`config.mk`:
```
export PLATFORM = ihp-sg13g2
export DESIGN_NAME = led_pattern_seq
export DESIGN_NICKNAME = d
export VERILOG_FILES = /design/src/rtl/led_pattern_seq.sv
export SDC_FILE = /design/constraint.sdc
export NUM_CORES = 1
export LEC_CHECK = 0
export ABC_AREA = 1
export ABC_CLOCK_PERIOD_IN_PS = 1250
export BUFFER_PORTS_ARGS = -buffer_cell sg13g2_buf_2
export CORE_MARGIN = 20
export CORE_UTILIZATION = 40
export CTS_CLUSTER_SIZE = 8
export DETAILED_ROUTE_END_ITERATION = 10
export SLEW_MARGIN = 20
export SYNTH_ARGS = -nofsm -noshare
export SYNTH_HDL_FRONTEND = slang
export SYNTH_SLANG_ARGS = --single-unit
export TNS_END_PERCENT = 5
```
`constraint.sdc`:
```
create_clock -name clk -period 1.25 [get_ports clk]
set_clock_uncertainty 0.05 [all_clocks]
set_input_delay 0.25 -clock clk [delete_from_list [all_inputs] [get_ports clk]]
set_output_delay 0.25 -clock clk [all_outputs]
set_load 0.05 [all_outputs]
```
`src/rtl/led_pattern_seq.sv`:
```
// LED pattern sequencer: alternate / walk / bounce / hold modes stepped every TOP+1 clocks.
// Optional `LED_PWM_EN adds a brightness input and a registered PWM gate on the LED outputs.
module led_pattern_seq #(
    parameter int LED_WIDTH       = 4,
    parameter int CLOCK_FREQ_HZ   = 10000000,
    parameter int PULSE_FREQ_MULT = 12,
    parameter int PULSE_FREQ_DVSR = 10
) (
    input  logic                 clk,
    input  logic                 reset,
    input  logic                 enable,
    input  logic [1:0]           mode,
    input  logic [LED_WIDTH-1:0] pattern,
`ifdef LED_PWM_EN
    input  logic [2:0]           brightness,
`endif
    output logic [LED_WIDTH-1:0] led,
    output logic                 step
);

    localparam int TOP = (CLOCK_FREQ_HZ * PULSE_FREQ_DVSR / 2) / PULSE_FREQ_MULT;
    localparam int CW  = $clog2(TOP + 1);
    localparam logic [CW-1:0] TOP_C = CW'(TOP);

    localparam logic [1:0] M_ALT    = 2'b00;
    localparam logic [1:0] M_WALK   = 2'b01;
    localparam logic [1:0] M_BOUNCE = 2'b10;
    localparam logic [1:0] M_HOLD   = 2'b11;

    localparam logic DIR_UP   = 1'b0;
    localparam logic DIR_DOWN = 1'b1;

    localparam logic [LED_WIDTH-1:0] ONE_HOT0 = LED_WIDTH'(1);

    logic [CW-1:0]        counter, counter_n;
    logic [LED_WIDTH-1:0] led_state, led_n;
    logic                 step_q, step_n;
    logic                 dir, dir_n;
    logic [1:0]           cur_mode, mode_n;
    logic                 reload, reload_n;

    logic [LED_WIDTH-1:0] shl, shr, rotl;
    logic                 load;

    assign shl  = led_state << 1;
    assign shr  = led_state >> 1;
    // Written as two shifts so it also degenerates correctly to identity at LED_WIDTH=1.
    assign rotl = (led_state << 1) | (led_state >> (LED_WIDTH - 1));
    assign load = reload || (mode != cur_mode);

    // State register
    always_ff @(posedge clk) begin
        if (reset) begin
            counter   <= '0;
            led_state <= '0;
            step_q    <= 1'b0;
            dir       <= DIR_UP;
            cur_mode  <= M_ALT;
            reload    <= 1'b1;
        end else begin
            counter   <= counter_n;
            led_state <= led_n;
            step_q    <= step_n;
            dir       <= dir_n;
            cur_mode  <= mode_n;
            reload    <= reload_n;
        end
    end

    // Next-state logic
    always_comb begin
        counter_n = counter;
        led_n     = led_state;
        step_n    = 1'b0;
        dir_n     = dir;
        mode_n    = cur_mode;
        reload_n  = reload;
        if (load) begin
            // A load always wins, even over a step falling due on the same edge.
            counter_n = '0;
            mode_n    = mode;
            reload_n  = 1'b0;
            dir_n     = DIR_UP;
            case (mode)
                M_WALK, M_BOUNCE: led_n = ONE_HOT0;
                default:          led_n = pattern;
            endcase
        end else if (enable) begin
            if (counter != TOP_C) begin
                counter_n = counter + 1'b1;
            end else begin
                counter_n = '0;
                step_n    = 1'b1;
                case (cur_mode)
                    M_ALT:  led_n = ~led_state;
                    M_WALK: led_n = rotl;
                    M_BOUNCE: begin
                        if (LED_WIDTH == 1) begin
                            led_n = led_state;
                        end else if (dir == DIR_UP) begin
                            led_n = shl;
                            if (shl[LED_WIDTH-1]) dir_n = DIR_DOWN;
                        end else begin
                            led_n = shr;
                            if (shr[0]) dir_n = DIR_UP;
                        end
                    end
                    default: led_n = pattern;
                endcase
            end
            if (cur_mode == M_HOLD) led_n = pattern;
        end
    end

    // Outputs
    assign step = step_q;

`ifdef LED_PWM_EN
    logic [2:0]           pwm_cnt;
    logic [LED_WIDTH-1:0] led_q;

    always_ff @(posedge clk) begin
        if (reset) begin
            pwm_cnt <= '0;
            led_q   <= '0;
        end else begin
            pwm_cnt <= pwm_cnt + 3'd1;
            led_q   <= led_state & {LED_WIDTH{pwm_cnt <= brightness}};
        end
    end

    assign led = led_q;
`else
    assign led = led_state;
`endif

endmodule

```
; Word level (Yosys, flattened, before mapping)
; Index checks and enable logic that the tools add are counted.
[word_totals]
ff_bits = 31
out_inout_bits = 5
[classes]
add_sub_neg = 1
eq_ne = 8
muxes = 12
bitwise = 4
n_reduce_logical = 8
[op_table]
columns = cell, count
row1 = $mux W4, 6
row2 = $add A22 B1 Y22 const B, 1
row3 = $mux W22, 1
row4 = $ne A22 B22 Y1 const B, 1
row5 = $pmux W4 S3, 1
row6 = $eq A2 B2 Y1 const B, 3
row7 = $eq A2 B1 Y1 const B, 2
row8 = $mux W1, 4
row9 = $not A4 Y4, 1
row10 = $or A4 B1 Y4, 1
row11 = $reduce_or A2 Y1, 2
row12 = $ne A3 B2 Y1 const B, 1
row13 = $reduce_and A3 Y1, 1
row14 = $reduce_or A3 Y1, 1
row15 = $logic_not A2 Y1, 1
row16 = $ne A2 B2 Y1, 1
row17 = $not A1 Y1, 2
row18 = $reduce_and A2 Y1, 1
row19 = $reduce_bool A2 Y1, 1
row20 = $logic_or A1 B1 Y1, 1

; Logic depth before layout (Yosys ltp)
; Gate-level depths: netlist of the first run.
[logic_depth]
word_depth = 6
mapped_depth = 10
ltp_nobuf = 10

; Worst setup path after synthesis of the first run
; OpenSTA, ideal clock, no wires.
[synth_timing]
kind = register -> register
start = register counter[1]
end = register counter[17]
t_arrival_ns = 1.158
required_time_ns = 1.068
path_slack_ns = -0.090
path_stages_with_launch = 10
path_buffers = 0
synth_period_minus_slack_ns = 1.340
path_cell_list = dfrbpq_1 nand2_2 nor2b_2 nand3_1 nor3_2 nand4_1 nor2_1 and2_1 nor2_1 nor3_1
[synth_via]
elab_chain_cells = 2
elab_cells_between_ends = 3
cone_classes = 1 x add/sub / 1 x eq/ne / 1 x mux
[synth_lines]
columns = item, line_no
row1 = "start, declared", 35  ; logic [CW-1:0] counter, counter_n;
row2 = "start signal, assigned", 61  ; counter <= counter_n;
row3 = $add A22 B1 Y22 or $ne A22 B22 Y1 (tied branches), "90, 89"
row4 = $mux W22 *, 89  ; if (counter != TOP_C) begin
; Every way passes the cells marked *; elsewhere a longest branch is shown, timed or not.
; A chain may end at the register's enable or synchronous reset.

; Worst setup path in the final report of the first run
[layout_timing]
start = register counter[2]
end = register counter[18]
; The elaborated chain is that of the path after synthesis.

==> run summary, run 1 <==
Port Buffers = 13
post-synthesis cell type count = 27
flop-to-flop setup slack = -0.03 ns
setup TNS = -0.0609 ns
Endpoint, Worst Hold = reload
Yosys reg bits = 31
Worst-Skew Late Latency = 0.22 ns
Non-Filler Instances = 308
final worst slack = -0.0301 ns
Slew Limit Fails = 0
worst slew pin tran = 0.166 ns
Max VDD drop = 0.00942 V
Crit path required time = 1.28 ns
TritonCTS clock tree = built
Crit-path slowest cell = dfrbpq_2
grt ovf = 0
sequential-to-total area share from yosys stat = 0.519
Synth Warn # = 1
leakage = 0.185 uW
Die ar. = 15800 um^2
fin nets = 318
Crit. End Element = flop
H-tree levels = 3
commonest non-fill, non-tap cell in the layout = buf_1
Clock Sinks = 31
Rows = 21
power density cells = 509 nW/um^2
status = complete, but fails checks
clk root buf = buf_4
placed cell count = 282
Synth area leaders = dfrbpq_1 (52%), nand2_1 (6.0%), nor2_1 (6.0%), nor3_1 (5.9%), inv_1 (5.6%)
Clock Tree Buf Depth = 2
hold path cells = 1
Reg2Reg Depth = 9
violated checks = setup timing
RD Place Congestion = 0.497
fraction of layout cells with a size suffix above 1 = 0.201
Ant. Diodes = 0
Vias = 1494
DP Wirelength = 3.80 mm
post-synth top area cell = dfrbpq_1
final-report setup violation count = 4
CTS Buf Count = 9
fin crit period = 1.28 ns
DRC violations left = 0
top-area cell type share of the netlist area = 0.519
Routed Wire Length = 5.10 mm
Max-cap violations = 0
crit-path max FO = 4
Design Power = 2000 uW
WL/cell = 16.6 um
Die H = 126 um
Pre-antenna DRT Iters = 4
Std-Cell Core Area = 6740 um^2
Mean Syn Cell Area = 14.7 um^2
critical path data arrival time = 1.31 ns
DR vias/cell = 4.85
Worst-path clk slew = 0.04 ns
CP max stage delay = 0.20 ns
Tcrit/Tclk final = 1.02
post-synthesis cell area = 2930 um^2
Well Taps = 0
Gate Count Post-Synth = 199
most frequent cells in the layout = buf_1 (45), tiehi (31), inv_1 (30), buf_2 (23)
worst r2r src = counter[2]
post-route ant nets = 0
hold-fix buffers at CTS = 0
Die X = 126 um
CP Launch Type = flop
initial antenna violation count = 0
Fin. Hold Viols = 0
boundary pin count = 14
CP Class = flop to flop
max-fanout violation count = 0
worst hold path startpoint = reset
largest net degree at the start of global routing = 9
HP Class = input port to flop
Fmax = 781 MHz
DR iter-0 viols = 58
worst r2r dst = counter[18]
first-pass GRT wire length = 8.42 mm
relative slew slack = 0.934
Filler cells = 413
Layout area overhead = 34.6%
Critical Path, Cell by Cell = nor2b_2 > nand3_1 > nor3_2 > nand4_1 > buf_2 > nor3_2 > buf_2 > nor2_2 > nor3_1
Total GRT Usage = 0.0487
vias in the first global route = 1562
unrepaired setup endpoints after global routing = true
initial core utilization = 0.434
-- logic make-up after synthesis --
family	Yosys count	share of synthesized area
flip-flops	31	0.519
buffers and inverters	31	0.0583
XOR/XNOR	4	0.0198
AND/OR/NAND/NOR	100	0.296
other	1	0.00248
AO/OA/AOI/OAI	32	0.105
-- report_power, final --
group | internal, uW | total, uW | switching [uW]
registers | 1360 | 1370 | 11.4
logic | 48.0 | 132 | 83.6
clock network | 265 | 499 | 234
-- through the flow --
step	setup WS, ns	hold slack [ns]	area, um^2	utilization
after floorplan	-0.0903	0.220	3140	-
after global placement	-0.0369	0.232	3570	0.530
after detailed placement	-0.0609	0.234	3570	0.530
after CTS	-0.0586	0.0971	3850	0.570
after global routing	-0.123	0.0851	3940	0.584
final	-0.0301	0.104	3940	0.584
-- final cells by class --
type,count,area [um^2],area share
clock inverters,1,5.44,0.00138
flip-flops and latches,31,1530,0.390
repair buffers,70,582,0.148
clock buffers,9,131,0.0332
inverters,30,165,0.0419
tie cells,31,225,0.0571
multi-input cells,136,1300,0.329
-- worst max-delay path: cells and delay by family, from the launching register on --
| kind | cells | cell delay [ns] |
|---|---|---|
| and+or+nand+nor | 7 | 0.66 |
| buffers and inverters | 2 | 0.22 |
| DFF | 1 | 0.20 |
-- registers in the layout, summed over array words and instances (netlist names) --
name      cells
dir           1
step          1
counter      22
reload        1
led           4
cur_mode      2
-- synth_stat cells --
| cell type | instances |
|---|---|
| a21oi_1 | 15 |
| a221oi_1 | 1 |
| a22oi_1 | 6 |
| and2_1 | 4 |
| and3_1 | 1 |
| buf_1 | 1 |
| dfrbpq_1 | 31 |
| inv_1 | 30 |
| nand2_1 | 24 |
| nand2_2 | 1 |
| nand2b_1 | 3 |
| nand3_1 | 6 |
| nand3b_1 | 1 |
| nand4_1 | 4 |
| nor2_1 | 24 |
| nor2_2 | 2 |
| nor2b_1 | 4 |
| nor2b_2 | 1 |
| nor3_1 | 19 |
| nor3_2 | 2 |
| nor4_1 | 2 |
| o21ai_1 | 10 |
| or2_1 | 1 |
| or3_1 | 1 |
| tiehi | 1 |
| xnor2_1 | 3 |
| xor2_1 | 1 |
-- per-layer routing --
| layer | routed length [um] | global-route usage | vias to the layer above |
|---|---|---|---|
| Metal1 | - | - | 872 |
| Metal5 | 0 | 0 | - |
| Metal4 | 68 | 0 | 0 |
| Metal3 | 2250 | 0.0780 | 17 |
| Metal2 | 2790 | 0.122 | 605 |
-- how the worst max path moves through the flow --
stage	cells after the start	end	slack, ns	from
finish	9	counter[18]	-0.03	counter[2]
global route	8	counter[20]	-0.12	counter[2]
CTS	9	counter[18]	-0.06	counter[4]
detailed placement	9	counter[18]	-0.06	counter[6]
global placement	8	counter[17]	-0.04	counter[16]
floorplan	9	counter[17]	-0.09	counter[1]
-- what timing repair did --
| item | in CTS | in global routing |
|---|---|---|
| pin swaps | 6 | 12 |
| setup buffers | 16 | 2 |
| resized for setup | 8 | 22 |
| endpoints found under the setup margin | 15 | 22 |
No activity file was read; power rests on OpenSTA's default activity.
==> run 2, diff against run 1 <==
--- a/config.mk
+++ b/config.mk
@@ -5,7 +5,6 @@
 export SDC_FILE = /design/constraint.sdc
 export NUM_CORES = 1
 export LEC_CHECK = 0
-export ABC_AREA = 1
 export ABC_CLOCK_PERIOD_IN_PS = 1250
 export BUFFER_PORTS_ARGS = -buffer_cell sg13g2_buf_2
 export CORE_MARGIN = 20
==> run 2 against run 1 <==
Effect of this change:
- the flow now finishes without violations
- synthesized cell count rose by 3.0%
- largest power group unchanged
- cell area rose by 1.5%
- worst setup slack improved by 0.038 ns
- critical endpoint is now led[1]
==> run summary, run 2 <==
commonest non-fill, non-tap cell in the layout = tiehi
DR iter-0 viols = 66
hold path cells = 2
status = completed
Die H = 130 um
Die X = 130 um
WL/cell = 18.7 um
grt ovf = 0
Synth Flop Type = dfrbpq_1
Routed Wire Length = 5.41 mm
Gate Count Post-Synth = 205
Max VDD drop = 0.00434 V
Crit. End Element = flop
Crit path required time = 1.28 ns
unrepaired setup endpoints after global routing = true
hold-fix buffers at CTS = 0
flop-to-flop setup slack = 0.008 ns
Commonest cells post-synth = dfrbpq_1 (31), nor2_1 (26), inv_1 (15)
Clock Tree Buf Depth = 2
Total GRT Usage = 0.0470
Slew Limit Fails = 0
vias in the first global route = 1675
CP Launch Type = flop
clk root buf = buf_4
Well Taps = 0
sequential-to-total area share from yosys stat = 0.470
leakage = 0.246 uW
Largest register FFs = 22
Ant. Diodes = 0
fin crit period = 1.24 ns
max-fanout violation count = 0
Synth area leaders = dfrbpq_1 (47%), nor2_1 (5.8%), xnor2_1 (5.8%), xor2_1 (3.6%), nand3_1 (3.1%)
Fin. Hold Viols = 0
most frequent cells in the layout = tiehi (31), dfrbpq_1 (30), buf_1 (29), nor2_1 (25), buf_2 (22)
Non-Filler Instances = 289
DP Wirelength = 4.23 mm
CP Class = flop to flop
final-report setup violation count = 0
post-route ant nets = 0
Most flops, register = counter
worst slew pin tran = 0.217 ns
Pre-antenna DRT Iters = 4
relative slew slack = 0.913
Port Buffers = 13
DRC violations left = 0
Mean Syn Cell Area = 15.8 um^2
worst r2r dst = led[1]
post-synthesis cell area = 3230 um^2
initial antenna violation count = 0
TritonCTS clock tree = built
Worst-path clk slew = 0.04 ns
RD Place Congestion = 0.461
DR vias/cell = 5.36
Tcrit/Tclk final = 0.993
post-synthesis cell type count = 27
Layout area overhead = 23.8%
H-tree levels = 3
Endpoint, Worst Hold = cur_mode[1]
HP Class = input port to flop
Worst-Skew Late Latency = 0.22 ns
Rows = 23
most common cell in the netlist = dfrbpq_1
fin nets = 299
CTS Buf Count = 9
post-synth top area cell = dfrbpq_1
worst hold path startpoint = mode[1]
crit-path max FO = 7
largest net degree at the start of global routing = 9
top-area cell type share of the netlist area = 0.470
fraction of layout cells with a size suffix above 1 = 0.149
Vias = 1550
power density cells = 502 nW/um^2
Max-cap violations = 0
boundary pin count = 14
Fmax = 805 MHz
placed cell count = 278
critical path data arrival time = 1.27 ns
Design Power = 2010 uW
Yosys reg bits = 31
Synth Warn # = 1
first-pass GRT wire length = 9.14 mm
worst r2r src = counter[3]
Clock Sinks = 31
Die ar. = 16900 um^2
Std-Cell Core Area = 7760 um^2
Reg2Reg Depth = 6
initial core utilization = 0.416
run 2: changes by cell type in the layout (fill, tap and decap cells not counted), moves of 10 or more:
cell	before	now
buf_1	45	29
xnor2_1	3	13
nor3_1	18	7
inv_1	30	16
run 2: cell families (layout without fill, tap and decap cells):
kind of cell	after synthesis	after routing	synth area share
and+or+nand+nor	101	101	0.283
other	1	31	0.00225
muxes	4	4	0.0225
xor gates and xnor gates	21	21	0.0944
DFF	31	31	0.470
buffers and inverters	23	77	0.0455
AOI/OAI and AO/OA	24	24	0.0825
run 2: metrics by stage:
stage / TNS [ns] / hold slack, ns / area, um^2 / worst slack, ns / util
after global placement: 0 / 0.256 / 3790 / 0.0157 / 0.489
final: 0 / 0.160 / 4000 / 0.00816 / 0.515
after detailed placement: 0 / 0.254 / 3790 / 0.00293 / 0.489
after CTS: -0.0413 / 0.151 / 3940 / -0.00986 / 0.507
after global routing: -0.230 / 0.149 / 4000 / -0.0630 / 0.515
after floorplan: 0 / 0.226 / 3450 / 0.0128 / -
run 2: final cells by class:
type / count / area (um^2)
clock buffers: 9 / 131
clock inverters: 1 / 5.44
fillers: 466 / 3760
inverters: 15 / 81.6
multi-input cells: 150 / 1610
flip-flops and latches: 31 / 1520
tie cells: 31 / 225
repair buffers: 52 / 425
run 2: repair_timing:
item	4_1_cts	5_1_grt
resized for setup	0	11
endpoints found under the setup margin	6	18
setup buffers	1	0
pin swaps	0	4
run 2: critical path, cell delays in order, from the launching register on:
cell and delay [ns]:
dfrbpq_1 0.22, inv_1 0.07, nor4_1 0.20, nand4_1 0.17, buf_2 0.14, and2_1 0.10, a221oi_1 0.15
run 2: power breakdown:
group	switching (uW)	internal [uW]
clock network	232	265
logic	83.1	56.4
registers	11.2	1360
run 2: worst max-delay path by stage:
stage / startpoint / end / slack (ns) / depth (start not counted)
5_1_grt: counter[4] / led[1] / -0.06 / 6
6_report: counter[3] / led[1] / 0.008 / 6
3_5_place_dp: counter[8] / led[1] / 0.003 / 6
3_3_place_gp: mode[1] / counter[9] / 0.02 / 7
4_1_cts: counter[8] / counter[1] / -0.01 / 6
2_1_floorplan: counter[17] / led[1] / 0.01 / 5
run 2: layer usage:
metal / GRT usage / wire length [um] / up-vias
Metal1: - / - / 869
Metal2: 0.127 / 3150 / 658
Metal5: 0 / 0 / -
Metal4: 0 / 137 / 0
Metal3: 0.0688 / 2130 / 23
==> run 3, diff against run 2 <==
--- a/config.mk
+++ b/config.mk
@@ -5,7 +5,7 @@
 export SDC_FILE = /design/constraint.sdc
 export NUM_CORES = 1
 export LEC_CHECK = 0
-export ABC_CLOCK_PERIOD_IN_PS = 1250
+export ABC_CLOCK_PERIOD_IN_PS = 1400
 export BUFFER_PORTS_ARGS = -buffer_cell sg13g2_buf_2
 export CORE_MARGIN = 20
 export CORE_UTILIZATION = 40
==> constraint.sdc (replaced) <==
create_clock -name clk -period 1.4 [get_ports clk]
set_clock_uncertainty 0.05 [all_clocks]
set_input_delay 0.28 -clock clk [delete_from_list [all_inputs] [get_ports clk]]
set_output_delay 0.28 -clock clk [all_outputs]
set_load 0.05 [all_outputs]
==> run 3 against run 2 <==
Effect of this change:
- routed wire length is 3.4% lower
- global-route usage is 0.18 points lower
- hold slack improved by 0.026 ns
- utilization is 2.4 points lower
- combinational power decreased by 11%
- worst setup slack better by 0.081 ns
- register-to-register slack gained 0.08 ns
- critical path type unchanged
- critical endpoint is now led[2]
- highest routed layer unchanged
==> run summary, run 3 (same netlist as run 2, synthesis figures left out) <==
DR vias/cell = 5.68
Rows = 23
unrepaired setup endpoints after global routing = false
largest net degree at the start of global routing = 9
fraction of layout cells with a size suffix above 1 = 0.103
Die H = 130 um
initial antenna violation count = 0
TritonCTS clock tree = built
final hold slack = 0.186 ns
CTS Buf Count = 9
Layout area overhead = 17.9%
Setup crit start = counter[7]
H-tree levels = 3
Port Buffers = 13
Ant. Diodes = 0
Routed Wire Length = 5.23 mm
max-fanout violation count = 0
Die ar. = 16900 um^2
Std-Cell Core Area = 7760 um^2
vias in the first global route = 1490
leakage = 0.258 uW
critical path data arrival time = 1.33 ns
post-route ant nets = 0
Well Taps = 0
Total GRT Usage = 0.0452
most frequent cells in the layout = dfrbpq_1 (31), tiehi (31), nor2_1 (26), buf_1 (18), inv_1 (16)
Tcrit/Tclk final = 0.936
power density cells = 470 nW/um^2
worst slew pin tran = 0.352 ns
clk root buf = buf_4
final-report setup violation count = 0
Crit. End Element = flop
setup TNS = 0 ns
HP Class = input port to flop
Worst-path clk slew = 0.04 ns
fin crit period = 1.31 ns
Crit path required time = 1.42 ns
DR iter-0 viols = 26
Placed Area = 3650 um^2
relative slew slack = 0.859
CP Launch Type = flop
initial core utilization = 0.416
DP Wirelength = 4.05 mm
Most flops, register = counter
WL/cell = 19.3 um
Slew Limit Fails = 0
Fin. Hold Viols = 0
Largest register FFs = 22
Vias = 1538
status = completed
Clock Sinks = 31
Clock Tree Buf Depth = 2
Max VDD drop = 0.00588 V
Die X = 130 um
Fmax = 763 MHz
worst r2r src = counter[7]
worst hold path startpoint = mode[1]
RD Place Congestion = 0.462
fin nets = 281
Pre-antenna DRT Iters = 4
grt ovf = 0
Max-cap violations = 0
crit-path max FO = 7
Worst-Skew Late Latency = 0.22 ns
first-pass GRT wire length = 8.53 mm
CP Class = flop to flop
DRC violations left = 0
fin area = 3810 um^2
boundary pin count = 14
run 3: changes by cell type in the layout (fill, tap and decap cells not counted), sizes merged:
cell	change
buf	-18
run 3: path summary, 6_finish.rpt:
| check | endpoint | slack (ns) | cells after the start |
|---|---|---|---|
| worst min register to register | counter[20] | 0.26 | 2 |
| worst max register to register | led[2] | 0.09 | 6 |
| worst max-delay path | led[2] | 0.09 | 6 |
| worst min-delay path | cur_mode[1] | 0.19 | 2 |
run 3: layout make-up:
cell class / instances / area, um^2
fillers: 474 / 3950
multi-input cells: 150 / 1560
flip-flops and latches: 31 / 1520
repair buffers: 34 / 290
tie cells: 31 / 225
clock buffers: 9 / 131
inverters: 15 / 81.6
clock inverters: 1 / 5.44
run 3: critical path, cell delays in order, from the launching register on:
cell and delay (ns):
dfrbpq_1 0.22, or4_2 0.27, nor3_1 0.09, nand4_1 0.12
buf_2 0.14, and2_1 0.09, a221oi_1 0.18
run 3: timing repair:
action | CTS | global route
setup buffers | 0 | 3
hold buffers | 0 | 0
setup endpoints to repair | 0 | 1
resized for setup | 0 | 1
run 3: power breakdown:
part | switching (uW) | internal, uW | total [uW]
logic | 74.2 | 49.6 | 124
registers | 10.2 | 1210 | 1220
clock network | 205 | 236 | 442
total | 290 | 1500 | 1790
run 3: stage by stage:
stage / setup slack [ns] / util / total power, uW / cells
3_3_place_gp: 0.0787 / 0.470 / 1360 / 258
5_1_grt: 0.00162 / 0.491 / 1850 / 271
6_report: 0.0892 / 0.491 / 1790 / 271
3_5_place_dp: 0.0713 / 0.470 / 1360 / 258
4_1_cts: 0.0349 / 0.487 / 1810 / 268
2_1_floorplan: 0.163 / - / 1320 / 235
run 3: layer usage:
layer / global-route usage / routed length (um)
Metal2: 0.119 / 2880
Metal4: 0 / 132
Metal3: 0.0683 / 2220
Metal5: 0 / 0
